==> config.mk <==
export PLATFORM = ihp-sg13g2
export DESIGN_NAME = can_tx_arbiter
export DESIGN_NICKNAME = d
export VERILOG_FILES = /design/src/rtl/can_tx_arbiter.sv
export SDC_FILE = /design/constraint.sdc
export NUM_CORES = 1
export LEC_CHECK = 0
export ABC_AREA = 1
export BUFFER_PORTS_ARGS = -buffer_cell sg13g2_buf_2
export CAP_MARGIN = 20
export CELL_PAD_IN_SITES_DETAIL_PLACEMENT = 1
export CELL_PAD_IN_SITES_GLOBAL_PLACEMENT = 1
export CORE_MARGIN = 25
export CORE_UTILIZATION = 37
export DETAILED_ROUTE_END_ITERATION = 6
export HOLD_SLACK_MARGIN = 0.15
export MAX_ROUTING_LAYER = Metal4
export PLACE_DENSITY_LB_ADDON = 0.1
export SYNTH_ARGS = -nofsm -noshare
export SYNTH_HDL_FRONTEND = slang
export SYNTH_SLANG_ARGS = --single-unit
export TNS_END_PERCENT = 100
==> constraint.sdc <==
create_clock -name i_sys_clk -period 7.1 [get_ports i_sys_clk]
set_clock_uncertainty 0.2 [all_clocks]
set_input_delay 1.42 -clock i_sys_clk [delete_from_list [all_inputs] [get_ports i_sys_clk]]
set_output_delay 1.42 -clock i_sys_clk [all_outputs]
set_load 0.1 [all_outputs]
==> src/rtl/can_tx_arbiter.sv <==
// ============================================================================
//  Module   : can_tx_arbiter
//  Purpose  : Picks the next frame from NUM_Q TX FIFOs (lowest CAN ID, or
//             round-robin when CAN_TXARB_RR_EN is defined), holds it for the
//             bit-level transmitter and retries it on loss or error.
//  Revision : 1.0 - initial release
// ============================================================================
`default_nettype none

module can_tx_arbiter #(
    parameter int NUM_Q     = 4,
    parameter int ID_WIDTH  = 11,
    parameter int MAX_RETRY = 3,
    parameter int RETRY_GAP = 4
) (
    input  logic                 i_sys_clk,
    input  logic                 i_reset_n,
    input  logic [NUM_Q-1:0]     i_fifo_empty,
    input  logic [NUM_Q*128-1:0] i_fifo_r_data,
    output logic [NUM_Q-1:0]     o_fifo_r_en,
    output logic [127:0]         o_tx_frame,
    output logic                 o_tx_valid,
    input  logic                 i_tx_ack,
    input  logic                 i_tx_done,
    input  logic                 i_tx_lost,
    input  logic                 i_tx_err,
    output logic [2:0]           o_src_idx,
    output logic                 o_sent,
    output logic                 o_drop,
    output logic                 o_busy
);

    localparam logic [1:0] S_IDLE    = 2'd0;
    localparam logic [1:0] S_REQ     = 2'd1;
    localparam logic [1:0] S_BUSY    = 2'd2;
    localparam logic [1:0] S_BACKOFF = 2'd3;

    logic [1:0]   r_state;
    logic [3:0]   r_err_cnt;
    logic [7:0]   r_gap_cnt;
    logic [127:0] r_tx_frame;
    logic [2:0]   r_src_idx;
    logic         r_sent;
    logic         r_drop;

    logic         w_any;
    logic [2:0]   w_win;
    logic [127:0] w_head;
    logic [NUM_Q-1:0] w_pop;

`ifdef CAN_TXARB_RR_EN
    logic [2:0] r_rr_ptr;
    logic [3:0] w_dist;
    logic [3:0] w_best_dist;
    logic [3:0] w_next;

    // Rank each non-empty FIFO by its distance past the round-robin pointer.
    always_comb begin
        w_any       = 1'b0;
        w_win       = '0;
        w_head      = '0;
        w_dist      = '0;
        w_best_dist = '0;
        for (int q = 0; q < NUM_Q; q++) begin
            w_dist = 4'(q) - {1'b0, r_rr_ptr};
            if (3'(q) < r_rr_ptr) begin
                w_dist = w_dist + 4'(NUM_Q);
            end
            if (!i_fifo_empty[q] && (!w_any || (w_dist < w_best_dist))) begin
                w_any       = 1'b1;
                w_win       = 3'(q);
                w_best_dist = w_dist;
                w_head      = i_fifo_r_data[q*128 +: 128];
            end
        end
    end

    assign w_next = {1'b0, w_win} + 4'd1;

    always_ff @(posedge i_sys_clk or negedge i_reset_n) begin
        if (!i_reset_n) begin
            r_rr_ptr <= '0;
        end else if ((r_state == S_IDLE) && w_any) begin
            r_rr_ptr <= (w_next == 4'(NUM_Q)) ? 3'd0 : w_next[2:0];
        end
    end
`else
    logic [ID_WIDTH-1:0] w_best_id;

    // Strict less-than while scanning upward lets the lowest index win ties.
    always_comb begin
        w_any     = 1'b0;
        w_win     = '0;
        w_head    = '0;
        w_best_id = '0;
        for (int q = 0; q < NUM_Q; q++) begin
            if (!i_fifo_empty[q] &&
                (!w_any || (i_fifo_r_data[q*128+127 -: ID_WIDTH] < w_best_id))) begin
                w_any     = 1'b1;
                w_win     = 3'(q);
                w_best_id = i_fifo_r_data[q*128+127 -: ID_WIDTH];
                w_head    = i_fifo_r_data[q*128 +: 128];
            end
        end
    end
`endif

    // Pop strobe is held off while reset is asserted so no frame is lost then.
    always_comb begin
        w_pop = '0;
        for (int q = 0; q < NUM_Q; q++) begin
            w_pop[q] = (r_state == S_IDLE) && w_any && i_reset_n && (w_win == 3'(q));
        end
    end

    always_ff @(posedge i_sys_clk or negedge i_reset_n) begin
        if (!i_reset_n) begin
            r_state    <= S_IDLE;
            r_err_cnt  <= '0;
            r_gap_cnt  <= '0;
            r_tx_frame <= '0;
            r_src_idx  <= '0;
            r_sent     <= 1'b0;
            r_drop     <= 1'b0;
        end else begin
            r_sent <= 1'b0;
            r_drop <= 1'b0;
            case (r_state)
                S_IDLE: begin
                    if (w_any) begin
                        r_tx_frame <= w_head;
                        r_src_idx  <= w_win;
                        r_err_cnt  <= '0;
                        r_state    <= S_REQ;
                    end
                end
                S_REQ: begin
                    if (i_tx_ack) begin
                        r_state <= S_BUSY;
                    end
                end
                S_BUSY: begin
                    if (i_tx_done) begin
                        r_sent  <= 1'b1;
                        r_state <= S_IDLE;
                    end else if (i_tx_lost) begin
                        r_gap_cnt <= '0;
                        r_state   <= S_BACKOFF;
                    end else if (i_tx_err) begin
                        r_err_cnt <= r_err_cnt + 4'd1;
                        if ((r_err_cnt + 4'd1) == 4'(MAX_RETRY)) begin
                            r_drop  <= 1'b1;
                            r_state <= S_IDLE;
                        end else begin
                            r_gap_cnt <= '0;
                            r_state   <= S_BACKOFF;
                        end
                    end
                end
                S_BACKOFF: begin
                    if (r_gap_cnt == 8'(RETRY_GAP - 1)) begin
                        r_state <= S_REQ;
                    end else begin
                        r_gap_cnt <= r_gap_cnt + 8'd1;
                    end
                end
                default: r_state <= S_IDLE;
            endcase
        end
    end

    assign o_fifo_r_en = w_pop;
    assign o_tx_frame  = r_tx_frame;
    assign o_tx_valid  = (r_state == S_REQ);
    assign o_src_idx   = r_src_idx;
    assign o_sent      = r_sent;
    assign o_drop      = r_drop;
    assign o_busy      = (r_state != S_IDLE);

endmodule

`default_nettype wire

Yosys cells after proc, flatten, opt, wreduce, memory -nomap -nowiden. Cells that the tools add are included.

Add/subtract/negate cells: 2. $mul: 0. Divide/modulo/power cells: 0. Magnitude comparators: 3. Equal/unequal tests: 18. Shift-type cells: 0. Multiplexer cells: 40. Bitwise gates (word level): 0. Reductions and logical operators: 26.

Operators with widths (number): $mux W128 (4); $mux W8 (5); $lt A11 B11 Y1 (3); $mux W11 (3); $mux W4 (4); $pmux W8 S2 (1); $mux W2 (7); $mux W1 (12); $ne A2 B2 Y1 const B (6); $reduce_and A5 Y1 (2); $logic_and A1 B1 Y1 (9); $add A8 B1 Y8 const B (1); $eq A8 B2 Y1 const B (1); $pmux W2 S4 (1); $pmux W4 S2 (1); $eq A3 B2 Y1 const B (2); $mux W3 (2); $ne A3 B3 Y1 const B (2); $reduce_bool A2 Y1 (3); $logic_not A1 Y1 (5); $add A4 B1 Y4 const B (1); $eq A2 B2 Y1 const B (2); $eq A4 B2 Y1 const B (1); $ne A4 B4 Y1 const B (1); 8 further kinds (10).

Bits in registers: 147. Bits in latches: 0. RAM bits: 0. Bits in read-only memories: 0. Input bits: 522. Output and inout port bits: 139. Word-level logic and storage cells: 96. Memories: 0.

Longest topological paths before layout. Gate-level depths: netlist (run 1).

Depth in word-level cells: 16. Depth in mapped cells: 52. Depth with buffers taken out: 48.

Worst setup path after synthesis (run 1). No wires, ideal clock.

Path kind: input port to output port. Start: input i_fifo_empty[0]. End: output o_fifo_r_en[0]. Arrival: 4.821 ns. Required time: 5.480 ns. Slack: 0.659 ns. Cell stages on the path: 42. Buffers on the path: 7. Path through: buf_8 -> nor3_1 -> nor2_1 -> nand2_1 -> nand2_2 -> nand2_1 -> nand2_2 -> nand2_2 -> nand2_2 -> nand2_1 -> nand2_1 -> nand2_2 -> nand2_2 -> nand2_2 -> nand2_2 -> buf_8 -> buf_8 -> o21ai_1 -> [6 not listed] -> nand2_2 -> nand2_2 -> nand2_2 -> buf_8 -> buf_8 -> o21ai_1 -> nor2_1 -> nor4_2 -> nand2_1 -> nand2_2 -> nand2_1 -> nand2_1 -> nand2_2 -> nand2_2 -> buf_8 -> buf_4 -> nand2_1 -> nor3_1.

Longest elaborated chain between the ends: 16. Elaborated cells on any way between the ends: 25. Those cells by class: 3 x order compare; 10 x mux; 12 x reduce/logical.

Ends and longest elaborated chain: start, declared (line 18) `input logic [NUM_Q-1:0] i_fifo_empty,`; $mux W11 (line 97) `if (!i_fifo_empty[q] &&`; $lt A11 B11 Y1 (line 98) `(!w_any || (i_fifo_r_data[q*128+127 -: ID_WIDTH] < w_best_id))) begin`; $logic_or A1 B1 Y1 (line 98); $logic_and A1 B1 Y1 (line 97); $mux W11 or $mux W1 (tied branches) (line 97); $lt A11 B11 Y1 or $logic_not A1 Y1 (tied branches) (line 98); $logic_or A1 B1 Y1 (line 98); $logic_and A1 B1 Y1 (line 97); $mux W11 or $mux W1 (tied branches) (line 97); $lt A11 B11 Y1 or $logic_not A1 Y1 (tied branches) (line 98); $logic_or A1 B1 Y1 (line 98); $logic_and A1 B1 Y1 (line 97); $mux W1 (line 97); $logic_and A1 B1 Y1 (2 in a row) (line 112) `w_pop[q] = (r_state == S_IDLE) && w_any && i_reset_n && (w_win == 3'(q));`; $logic_and A1 B1 Y1 (*) (line 112); end, declared (line 20) `output logic [NUM_Q-1:0] o_fifo_r_en,`.

Every way passes the cells marked *; elsewhere a longest branch is shown, timed or not.

Worst setup path after layout (run 1).
Start: input i_fifo_empty[0]. End: output o_fifo_r_en[2].

Longest elaborated chain between the ends: 16. Elaborated cells on any way between the ends: 25. Those cells by class: 3 x order compare; 1 x eq/ne; 10 x mux; 11 x reduce/logical.

Ends and longest elaborated chain (line): branches (longest 15 deep; another with $lt A11 B11 Y1); $logic_and A1 B1 Y1 (*) (112).

Every way passes the cells marked *.

==> results of run 1 <==
kinds of logic (layout without fill, tap and decap cells):
| kind of cell | Yosys count | in the layout | synth area share |
|---|---|---|---|
| xor+xnor | 1 | 1 | 0.000684 |
| compound gates | 412 | 412 | 0.177 |
| buf+inv | 327 | 1280 | 0.130 |
| simple gates | 942 | 942 | 0.355 |
| other cells | 1 | 1 | 0.000342 |
| flops | 146 | 146 | 0.337 |
layer usage:
layer   track usage  up-vias  share of wire
Metal1            -     7953              -
Metal2        0.328     7519           0.50
Metal3        0.233      324           0.47
Metal4      0.00232        0          0.028
Metal5            -        -              0
power breakdown:
part / switching, W / internal [W] / total [W]
sequential: 0.000120 / 0.00167 / 0.00179
combinational: 0.00224 / 0.000987 / 0.00323
clock: 0.000322 / 0.000674 / 0.000997
timing repair:
action,in CTS,in global routing
hold endpoints to repair,137,0
setup endpoints to repair,0,4
hold buffers,141,0
gates resized for setup,0,8
setup buffers,0,8
flip-flops by register name, summed over array words and instances (netlist names):
name / flops
o_drop: 1
o_tx_frame: 128
r_gap_cnt: 8
r_state: 2
o_sent: 1
r_err_cnt: 4
o_src_idx: 2
layout by cell type, fill, tap and decap left out:
master / n
a21oi_1: 141
nor3_1: 5
nand2_2: 25
nand4_1: 3
a21o_1: 1
nand3_1: 269
buf_8: 33
tielo: 1
nand2b_1: 1
a22oi_1: 10
nor2b_1: 7
nor2_2: 1
dfrbpq_1: 146
xnor2_1: 1
nand2_1: 448
o21ai_1: 260
inv_1: 195
nand3b_1: 2
buf_1: 230
buf_16: 20
and3_1: 1
and2_1: 2
buf_2: 659
dlygate4sd3_1: 141
nor4_2: 1
nand2b_2: 1
nor4_1: 3
nor3_2: 4
inv_4: 2
nor2_1: 168
or2_1: 1
cell type report:
class | instances | area, um2
clock inverter | 14 | 76.2
timing repair buffer | 1034 | 10100
inverter | 183 | 1010
tie | 1 | 7.26
sequential | 146 | 7150
multi-input combinational | 1355 | 11300
clock buffer | 49 | 1500
fill | 4374 | 24700
worst max path at each step:
stage	from	endpoint
after floorplan	i_fifo_empty[0]	o_fifo_r_en[0]
after global placement	i_fifo_empty[0]	o_fifo_r_en[0]
after detailed placement	i_fifo_empty[0]	o_fifo_r_en[1]
after CTS	i_fifo_empty[0]	o_fifo_r_en[1]
after global routing	i_fifo_empty[0]	o_fifo_r_en[3]
final	i_fifo_empty[0]	o_fifo_r_en[2]
critical path: cells and delay by family:
kind / cells / cell delay, ns
and+or+nand+nor: 34 / 2.10
buffers and inverters: 9 / 1.09
AOI/OAI and AO/OA: 3 / 0.48
stage by stage:
stage	setup WS [ns]	total power (W)	cell area, um2
final	0.386	0.00601	31200
after global routing	-0.0110	0.00627	31200
after floorplan	0.659	0.00379	21200
after detailed placement	0.152	0.00456	27200
after global placement	0.356	0.00450	27200
after CTS	0.119	0.00597	31100
==> summary.md, run 1 <==
| Metric | Value |
|---|---|
| Min Hold Slack | `0.154 ns` |
| Post-synthesis to final-layout area growth | `47.1%` |
| Placed cells | `2570` |
| Crit path time final | `6.71 ns` |
| Max-fanout violation count | `1` |
| Final setup viols | `0` |
| Status | `complete, but fails checks` |
| Crit. End Element | `output pin` |
| Initial cell density of the core | `0.379` |
| Initial DRC Count | `1049` |
| Worst-margin pin slew | `0.316 ns` |
| CTS max path bufs | `3` |
| Syn Area/Cell | `11.6 um2` |
| Static Leak | `1440 nW` |
| Worst Setup Path Type | `in2out` |
| Die extent in y | `289 um` |
| Area of the core | `55900 um2` |
| Syn_nets | `2351` |
| H-tree levels | `5` |
| Drt total wl | `92000 um` |
| Vias in the first global route | `17000` |
| Tapcell count | `0` |
| Setup TNS | `0 ns` |
| Hold path start | `r_gap_cnt[5]$_DFFE_PN0P_` |
| Max incr delay on CP | `0.19 ns` |
| Syn. warnings | `1` |
| CP max stage cell | `o21ai_1` |
| Top cells by area, synth | `dfrbpq_1, nand2_1, nand3_1` |
| Nets | `3292` |
| Distinct cells, synth | `33` |
| Min-Delay Endpoint | `r_gap_cnt[5]$_DFFE_PN0P_` |
| Period utilization | `0.946` |
| Seq cells post-synth | `146` |
| Final core occ | `0.558` |
| Die footprint | `83800 um2` |
| CTS tree | `done` |
| Clk root buf | `buf_8` |
| Ys flop type | `dfrbpq_1` |
| Hold Path Class | `reg2reg` |
| RR Startpoint | `r_state[1]$_DFFE_PN0P_` |
| Reg2Reg Depth | `13` |
| Aggregate global-route resource usage | `0.191` |
| Maximum clock frequency | `0.149 GHz` |
| R2R Path End | `o_tx_frame[74]$_DFFE_PN0P_` |
| Synthesized cell area | `21200 um2` |
| Critical-path maximum fanout | `8` |
| First-pass GRT wire length | `132000 um` |
| Slew Limit Fails | `0` |
| Total CTS buffers | `49` |
| Top-area cell type share of the netlist area | `0.337` |
| Yosys top cell by area | `dfrbpq_1` |
| Post-Layout Cell Count | `2782` |
| Clk slew on worst S/H paths | `0.02 ns` |
| Hold Path Depth | `2` |
| Failing checks | `fanout limit` |
| Vias | `15800` |
| Post-DP HPWL | `76500 um` |
| Via-to-Cell Ratio | `5.68` |
| Antenna diodes | `0` |
| Post-route ant nets | `0` |
| Share of cells above drive strength 1 | `0.268` |
| Largest net degree at the start of global routing | `17` |
| Metal3 Routed Length | `43200 um` |
| Metal2 WL | `46300 um` |
| Antenna violations before repair | `0` |
| Setup crit start kind | `input port` |
| Wirelength per Cell | `33.1 um` |
| Chip width | `289 um` |
| I/O Buffers | `659` |
| Worst-Skew Late Latency | `0.38 ns` |
| Most frequent cells after synthesis | `nand2_1, nand3_1, o21ai_1, inv_1, nor2_1` |
| CP Data Required Time | `5.48 ns` |
| Max_cap viols | `0` |
| Clk sinks | `146` |
| First-pass iteration count of the detailed router | `4` |
| Top-count cell post-synth | `nand2_1` |
| Worst VDD drop | `0.00890 V` |
| # rows | `62` |
| Remaining DRCs | `0` |
| R2R Setup Slk | `4.55 ns` |
| I/O Pins | `661` |
| GR Overflow Total | `0` |
| WL Metal4 | `2530 um` |
| Power per cell area | `193 nW/um2` |
| Slew headroom | `0.874` |
| Routability Congestion | `0.816` |
| Cell count after synthesis | `1829` |
| Count of final hold-check violations | `0` |
| Worst Path Arrival | `5.09 ns` |
| Post-synthesis sequential area ratio | `0.337` |
Note: power is estimated with default switching activity, not from simulation.
==> run 2: changes to the inputs <==
--- a/config.mk
+++ b/config.mk
@@ -6,12 +6,12 @@
 export NUM_CORES = 1
 export LEC_CHECK = 0
 export ABC_AREA = 1
-export BUFFER_PORTS_ARGS = -buffer_cell sg13g2_buf_2
+export BUFFER_PORTS_ARGS = -buffer_cell sg13g2_buf_1
 export CAP_MARGIN = 20
 export CELL_PAD_IN_SITES_DETAIL_PLACEMENT = 1
 export CELL_PAD_IN_SITES_GLOBAL_PLACEMENT = 1
 export CORE_MARGIN = 25
-export CORE_UTILIZATION = 37
+export CORE_UTILIZATION = 34
 export DETAILED_ROUTE_END_ITERATION = 6
 export HOLD_SLACK_MARGIN = 0.15
 export MAX_ROUTING_LAYER = Metal4
==> constraint.sdc (replaced) <==
create_clock -name i_sys_clk -period 6.9 [get_ports i_sys_clk]
set_clock_uncertainty 0.2 [all_clocks]
set_input_delay 1.38 -clock i_sys_clk [delete_from_list [all_inputs] [get_ports i_sys_clk]]
set_output_delay 1.38 -clock i_sys_clk [all_outputs]
set_load 0.1 [all_outputs]
==> summary.md, run 2 (same netlist as run 1, synthesis figures left out) <==
| Metric | Value |
|---|---|
| Final WS setup | `0.443 ns (+0.0574 ns)` |
| Commonest cells after routing, fill and taps aside | `buf_1, nand2_1, nand3_1` |
| CTS max path bufs | `3 (unchanged)` |
| I/O Pins | `661 (unchanged)` |
| Total CTS buffers | `49 (unchanged)` |
| Final core occ | `0.487 (-0.0709)` |
| Register Area | `7150 um2 (unchanged)` |
| Via-to-Cell Ratio | `5.61 (-1.1%)` |
| Die extent in y | `300 um (+3.6%)` |
| Delay-heaviest family, CP | `simple AND/OR/NAND/NOR gates` |
| Routability Congestion | `0.811 (-0.55%)` |
| Wirelength per Cell | `32.2 um (-2.7%)` |
| Total Power | `0.00600 W (-0.18%)` |
| Worst slack, placed | `0.325 ns (+0.172 ns)` |
| Worst Setup Path Type | `in2out` |
| Placed cells | `2573 (+0.12%)` |
| Max incr delay on CP | `0.17 ns (-0.02 ns)` |
| Static Leak | `1820 nW (+26%)` |
| Post-DP HPWL | `76200 um (-0.41%)` |
| Largest net degree at the start of global routing | `17 (unchanged)` |
| Chip width | `300 um (+3.6%)` |
| I/O Buffers | `659 (unchanged)` |
| Worst-margin pin slew | `0.492 ns (+0.176 ns)` |
| Vias | `15600 (-1.4%)` |
| First-pass iteration count of the detailed router | `4 (unchanged)` |
| Initial DRC Count | `787 (-25%)` |
| Initial cell density of the core | `0.346 (-0.0328)` |
| Slew Limit Fails | `0 (unchanged)` |
| Clk slew on worst S/H paths | `0.03 ns (about the same)` |
| First-pass GRT wire length | `128000 um (-3.1%)` |
| Clk sinks | `146 (unchanged)` |
| Max_cap viols | `0 (unchanged)` |
| Multi-input logic area | `11300 um2 (-0.22%)` |
| Share of cells above drive strength 1 | `0.0314 (-0.237)` |
| GR Overflow Total | `0 (unchanged)` |
| Critical-path maximum fanout | `8 (unchanged)` |
| CP Data Required Time | `5.32 ns (-0.16 ns)` |
| Power per cell area | `201 nW/um2 (+4.4%)` |
| Setup crit start kind | `input port` |
| Vias in the first global route | `17100 (+0.72%)` |
| Antenna diodes | `0 (unchanged)` |
| Antenna violations before repair | `0 (unchanged)` |
| Worst Path Arrival | `4.88 ns (-0.21 ns)` |
| Clk root buf | `buf_8` |
| Fillers | `4889 (+12%)` |
| Drt total wl | `89200 um (-3.0%)` |
| Max-fanout violation count | `1 (unchanged)` |
| CTS tree | `done` |
| Area of the core | `61200 um2 (+9.5%)` |
| Post-CTS Setup Bufs | `0 (unchanged)` |
| Final setup viols | `0 (unchanged)` |
| Largest register FFs | `128 (unchanged)` |
| RSZ-0062 raised after global routing | `true` |
| Most frequent cell on the critical path | `nand2_1` |
| Period utilization | `0.936` |
| Aggregate global-route resource usage | `0.175 (-0.0163)` |
| Post-route ant nets | `0 (unchanged)` |
| Crit. End Element | `output pin` |
| Nets | `3284 (-0.24%)` |
| # rows | `65 (+4.8%)` |
| Post-Layout Cell Count | `2774 (-0.29%)` |
| Post-synthesis to final-layout area growth | `40.6%` |
| Most common cell after layout, fill and taps aside | `buf_1` |
| Hold Path Class | `reg2reg` |
| CP max stage cell | `buf_4` |
| Slew headroom | `0.804 (-0.0700)` |
| Status | `complete, but fails checks` |
| H-tree levels | `5 (unchanged)` |
| Crit path time final | `6.46 ns` |
| Maximum clock frequency | `0.155 GHz` |
| Failing checks | `fanout limit` |
| Buf+Inv Stages, Crit Path | `7 (-2)` |
| Count of final hold-check violations | `0 (unchanged)` |
| Worst-Skew Late Latency | `0.37 ns (about the same)` |
| Worst VDD drop | `0.00702 V (-21%)` |
| Tapcell count | `0 (unchanged)` |
| Die footprint | `89800 um2 (+7.3%)` |
| Remaining DRCs | `0 (unchanged)` |
==> run 2: cell count changes in the layout (fill, tap and decap cells not counted), sizes merged <==
cell         previous run  this run
buf                   942       937
dlygate4sd3           141       138
==> run 2: worst register-to-register path, stage by stage (launching register included) <==
cell and delay, ns:
dfrbpq_1 0.19, inv_1 0.05, nand2_1 0.13, nor2_1 0.31, buf_1 0.24, buf_1 0.20, buf_1 0.18, buf_1 0.22
buf_1 0.22, buf_1 0.19, buf_1 0.19, nand3_1 0.16, nand2_1 0.05
==> run 2: routing by layer <==
layer / track usage / wire length (um) / vias up
Metal1: - / - / 7953
Metal2: 0.290 / 43700 / 7403
Metal3: 0.222 / 44000 / 220
Metal4: 0.000525 / 1480 / 0
Metal5: - / 0 / -
==> run 2: area by class of cell <==
| type | count | share of cell area |
|---|---|---|
| tie cells | 1 | 0.000243 |
| flip-flops and latches | 146 | 0.240 |
| inverters | 183 | 0.0338 |
| multi-input cells | 1355 | 0.379 |
| repair buffers | 1026 | 0.294 |
| clock inverters | 14 | 0.00256 |
| clock buffers | 49 | 0.0504 |
==> run 2: timing repair <==
action                                  in CTS  in global routing
hold buffers                               138                  0
endpoints found under the setup margin       0                  3
hold endpoints to repair                   137                  0
resized for setup                            0                  3
==> run 2: per-stage QoR <==
step	cell area [um2]	hold slack [ns]	setup TNS, ns
floorplan	21200	0.0670	0
global placement	26000	0.0790	0
detailed placement	26000	0.0830	0
CTS	29800	0.151	0
global route	29800	0.166	-0.00762
finish	29800	0.145	0
==> run 2: power breakdown <==
group          internal (W)  switching [W]
Clock              0.000693       0.000320
Sequential          0.00171       0.000120
Combinational      0.000892        0.00226
==> run 2: worst paths after layout <==
path / startpoint / end / slack (ns) / cells past startpoint
worst max-delay path: i_fifo_empty[0] / o_fifo_r_en[1] / 0.44 / 48
worst min register to register: o_tx_frame[127]$_DFFE_PN0P_ / o_tx_frame[127]$_DFFE_PN0P_ / 0.15 / 2
min in group asynchronous: i_reset_n / o_tx_frame[38]$_DFFE_PN0P_ / 1.40 / 2
max in group asynchronous: i_reset_n / o_tx_frame[87]$_DFFE_PN0P_ / 4.30 / 5
worst min-delay path: o_tx_frame[127]$_DFFE_PN0P_ / o_tx_frame[127]$_DFFE_PN0P_ / 0.15 / 2
worst max register to register: r_state[1]$_DFFE_PN0P_ / o_tx_frame[92]$_DFFE_PN0P_ / 4.26 / 12
==> run 3: changes to the inputs <==
--- a/config.mk
+++ b/config.mk
@@ -5,13 +5,12 @@
 export SDC_FILE = /design/constraint.sdc
 export NUM_CORES = 1
 export LEC_CHECK = 0
-export ABC_AREA = 1
 export BUFFER_PORTS_ARGS = -buffer_cell sg13g2_buf_1
 export CAP_MARGIN = 20
 export CELL_PAD_IN_SITES_DETAIL_PLACEMENT = 1
 export CELL_PAD_IN_SITES_GLOBAL_PLACEMENT = 1
 export CORE_MARGIN = 25
-export CORE_UTILIZATION = 34
+export CORE_UTILIZATION = 37
 export DETAILED_ROUTE_END_ITERATION = 6
 export HOLD_SLACK_MARGIN = 0.15
 export MAX_ROUTING_LAYER = Metal4
==> summary.md, run 3 <==
| Metric | Value |
|---|---|
| Post-synthesis to final-layout area growth | `32.1%` |
| RSZ-0062 raised after global routing | `false` |
| Aggregate global-route resource usage | `0.189 (+0.0141)` |
| Distinct cells, synth | `38 (+15%)` |
| Final setup viols | `0 (unchanged)` |
| Slew Limit Fails | `0 (unchanged)` |
| Largest register FFs | `128 (unchanged)` |
| Via-to-Cell Ratio | `6.20 (+10%)` |
| Combinational family with the most area after synthesis | `simple AND/OR/NAND/NOR gates` |
| Worst Setup Path Type | `in2out` |
| Simple-gate share of the synthesized area | `0.348 (-0.00652)` |
| Post-CTS Setup Bufs | `0 (unchanged)` |
| Hold path start | `r_gap_cnt[6]$_DFFE_PN0P_` |
| Final WS setup | `0.629 ns (+0.186 ns)` |
| Worst-margin pin slew | `0.530 ns (+0.0381 ns)` |
| Share of cells above drive strength 1 | `0.0227 (-0.00868)` |
| Metal2 WL | `50700 um (+16%)` |
| Tapcell count | `0 (unchanged)` |
| # rows | `66 (+1.5%)` |
| I/O Buffers | `659 (unchanged)` |
| Min-Delay Endpoint | `r_gap_cnt[6]$_DFFE_PN0P_` |
| Setup crit start kind | `input port` |
| Post-synthesis compound-gate area fraction | `0.189 (+0.0117)` |
| # hold bufs at CTS | `130 (-5.8%)` |
| Worst-Skew Late Latency | `0.38 ns (about the same)` |
| Post-route ant nets | `0 (unchanged)` |
| Status | `complete, but fails checks` |
| Total CTS buffers | `49 (unchanged)` |
| Post-CTS sizing | `0 (unchanged)` |
| Placed cells | `2540 (-1.3%)` |
| Period utilization | `0.909 (-0.0270)` |
| Clk slew on worst S/H paths | `0.03 ns (about the same)` |
| Crit path time final | `6.27 ns (-0.186 ns)` |
| Routability Congestion | `0.766 (-5.6%)` |
| Die footprint | `91400 um2 (+1.7%)` |
| Clk sinks | `146 (unchanged)` |
| CTS max path bufs | `3 (unchanged)` |
| Synthesized cell area | `23500 um2 (+11%)` |
| Die extent in y | `302 um (+0.84%)` |
| Crit. End Element | `output pin` |
| Post-synthesis sequential area ratio | `0.304 (-0.0335)` |
| Mux cell area share after synthesis | `0.0201 (+0.0201)` |
| Power per cell area | `181 nW/um2 (-10%)` |
| Nets | `3243 (-1.2%)` |
| CTS tree | `done` |
| Post-synthesis xor/xnor area fraction | `0.00185 (+0.00117)` |
| Vias | `16900 (+8.7%)` |
| Reg2Reg Depth | `14 (+2)` |
| Setup TNS | `0 ns (unchanged)` |
| GR Overflow Total | `0 (unchanged)` |
| Post-Layout Cell Count | `2733 (-1.5%)` |
| Commonest cells after routing, fill and taps aside | `buf_1, a21oi_1, nand2_1` |
| Antenna diodes | `0 (unchanged)` |
| Top cells by area, synth | `dfrbpq_1, a21oi_1, nand2_1` |
| CP Data Required Time | `5.32 ns (about the same)` |
| Critical-path maximum fanout | `8 (unchanged)` |
| Failing checks | `fanout limit` |
| Most common cell after layout, fill and taps aside | `buf_1` |
| Worst VDD drop | `0.00407 V (-42%)` |
| Metal3 Routed Length | `45400 um (+3.2%)` |
| Chip width | `302 um (+0.84%)` |
| Top-area cell type share of the netlist area | `0.304 (-0.0335)` |
| First-pass iteration count of the detailed router | `5 (+1)` |
| Static Leak | `1850 nW (+1.7%)` |
| I/O Pins | `661 (unchanged)` |
| Hold Path Depth | `1 (-1)` |
| Syn. warnings | `1 (unchanged)` |
| Remaining DRCs | `0 (unchanged)` |
| Largest net degree at the start of global routing | `17 (unchanged)` |
| Max-fanout violation count | `1 (unchanged)` |
| Syn_nets | `2348 (-0.13%)` |
| Maximum clock frequency | `0.159 GHz (+3.0%)` |
| Worst Path Arrival | `4.69 ns (-0.19 ns)` |
| H-tree levels | `5 (unchanged)` |
| R2R Setup Slk | `4.26 ns (about the same)` |
| Cell count after synthesis | `1826 (-0.16%)` |
| Worst slack, placed | `0.730 ns (+0.405 ns)` |
| First-pass GRT wire length | `139000 um (+8.3%)` |
| Initial cell density of the core | `0.375 (+0.0287)` |
| Most frequent cells after synthesis | `a21oi_1, nand2_1, o21ai_1, nor2_1, dfrbpq_1` |
| Clk root buf | `buf_8` |
| Seq cells post-synth | `146 (unchanged)` |
| R2R Path End | `o_tx_frame[80]$_DFFE_PN0P_` |
| Wirelength per Cell | `36.4 um (+13%)` |
| Count of final hold-check violations | `0 (unchanged)` |
| Yosys top cell by area | `dfrbpq_1` |
| Hold Path Class | `reg2reg` |
| Post-DP HPWL | `84700 um (+11%)` |
| Ys flop type | `dfrbpq_1` |
| Slew headroom | `0.789 (-0.0152)` |
| Antenna violations before repair | `0 (unchanged)` |
| WL Metal4 | `3300 um (+120%)` |
| Fillers | `4894 (+0.10%)` |
| Drt total wl | `99400 um (+11%)` |
| Syn Area/Cell | `12.9 um2 (+11%)` |
| Area of the core | `62700 um2 (+2.5%)` |
| Vias in the first global route | `17600 (+2.8%)` |
| Max_cap viols | `0 (unchanged)` |
| RR Startpoint | `r_state[0]$_DFFE_PN0P_` |
| Initial DRC Count | `1129 (+43%)` |
==> run 3: cell types whose count changed after synthesis, moves of 16 or more <==
cell      delta
nand2_1    -181
mux2_1      +25
inv_1      -138
nand3_1    -129
nand2b_1    +24
nand3b_1   +117
nand2_2     -24
buf_1       +44
nand4_1    +126
o21ai_1     -83
a21oi_1    +127
buf_16      +16
==> run 3: final cells by class <==
cell class                      instances  area (um2)  area share
Clock buffer                           49        1500      0.0484
Clock inverter                         14        76.2     0.00245
Inverter                               44         245     0.00788
Multi-Input combinational cell       1418       13200       0.423
Sequential cell                       146        7150       0.230
Tie cell                                1        7.26    0.000233
Timing Repair Buffer                 1061        8940       0.288
==> run 3: cell families after synthesis <==
| kind of cell | count (synthesis) |
|---|---|
| other | 1 |
| AND/OR/NAND/NOR | 909 |
| flip-flops | 146 |
| buffers and inverters | 261 |
| XOR/XNOR | 3 |
| AO/OA/AOI/OAI | 480 |
| multiplexers | 26 |
==> run 3: per-stage QoR <==
step	total power, W	area [um2]	utilization	hold slack (ns)
5_1_grt	0.00587	31100	0.495	0.167
3_5_place_dp	0.00423	27400	0.436	0.0849
3_3_place_gp	0.00420	27400	0.436	0.0720
4_1_cts	0.00560	31100	0.495	0.153
2_1_floorplan	0.00370	23500	-	0.0624
6_report	0.00561	31100	0.495	0.143
==> run 3: metal layers <==
| metal | track usage | part of all wire | vias up |
|---|---|---|---|
| Metal5 | - | 0 | - |
| Metal1 | - | - | 8314 |
| Metal2 | 0.336 | 0.51 | 8136 |
| Metal3 | 0.222 | 0.46 | 484 |
| Metal4 | 0.00222 | 0.033 | 0 |
==> run 3: power breakdown <==
part | total [W] | switching [W] | internal [W]
clock | 0.00103 | 0.000334 | 0.000694
sequential | 0.00173 | 0.000106 | 0.00163
combinational | 0.00285 | 0.00206 | 0.000793
total | 0.00561 | 0.00250 | 0.00312
==> run 3: worst max-delay path by stage <==
stage / from / endpoint / slack (ns)
global route: i_fifo_empty[0] / o_fifo_r_en[0] / 0.30
finish: i_fifo_empty[0] / o_fifo_r_en[0] / 0.63
CTS: i_fifo_empty[0] / o_fifo_r_en[0] / 0.71
detailed placement: i_fifo_empty[0] / o_fifo_r_en[0] / 0.73
floorplan: i_fifo_r_data[255] / o_fifo_r_en[0] / 0.74
global placement: i_fifo_empty[0] / o_fifo_r_en[0] / 0.87
==> run 3: critical path, cell delays in order <==
cell and delay (ns):
buf_1 0.06, buf_1 0.13, buf_1 0.15, nor2b_2 0.10, nand3_1 0.11, a22oi_1 0.16
o21ai_1 0.11, buf_1 0.15, nor2_1 0.34, a21oi_1 0.12, nor4_2 0.14, a22oi_1 0.19
buf_1 0.21, buf_1 0.18, nand4_1 0.07, a22oi_1 0.11, nor4_2 0.38, nor2_2 0.14
nor4_1 0.27, buf_8 0.19
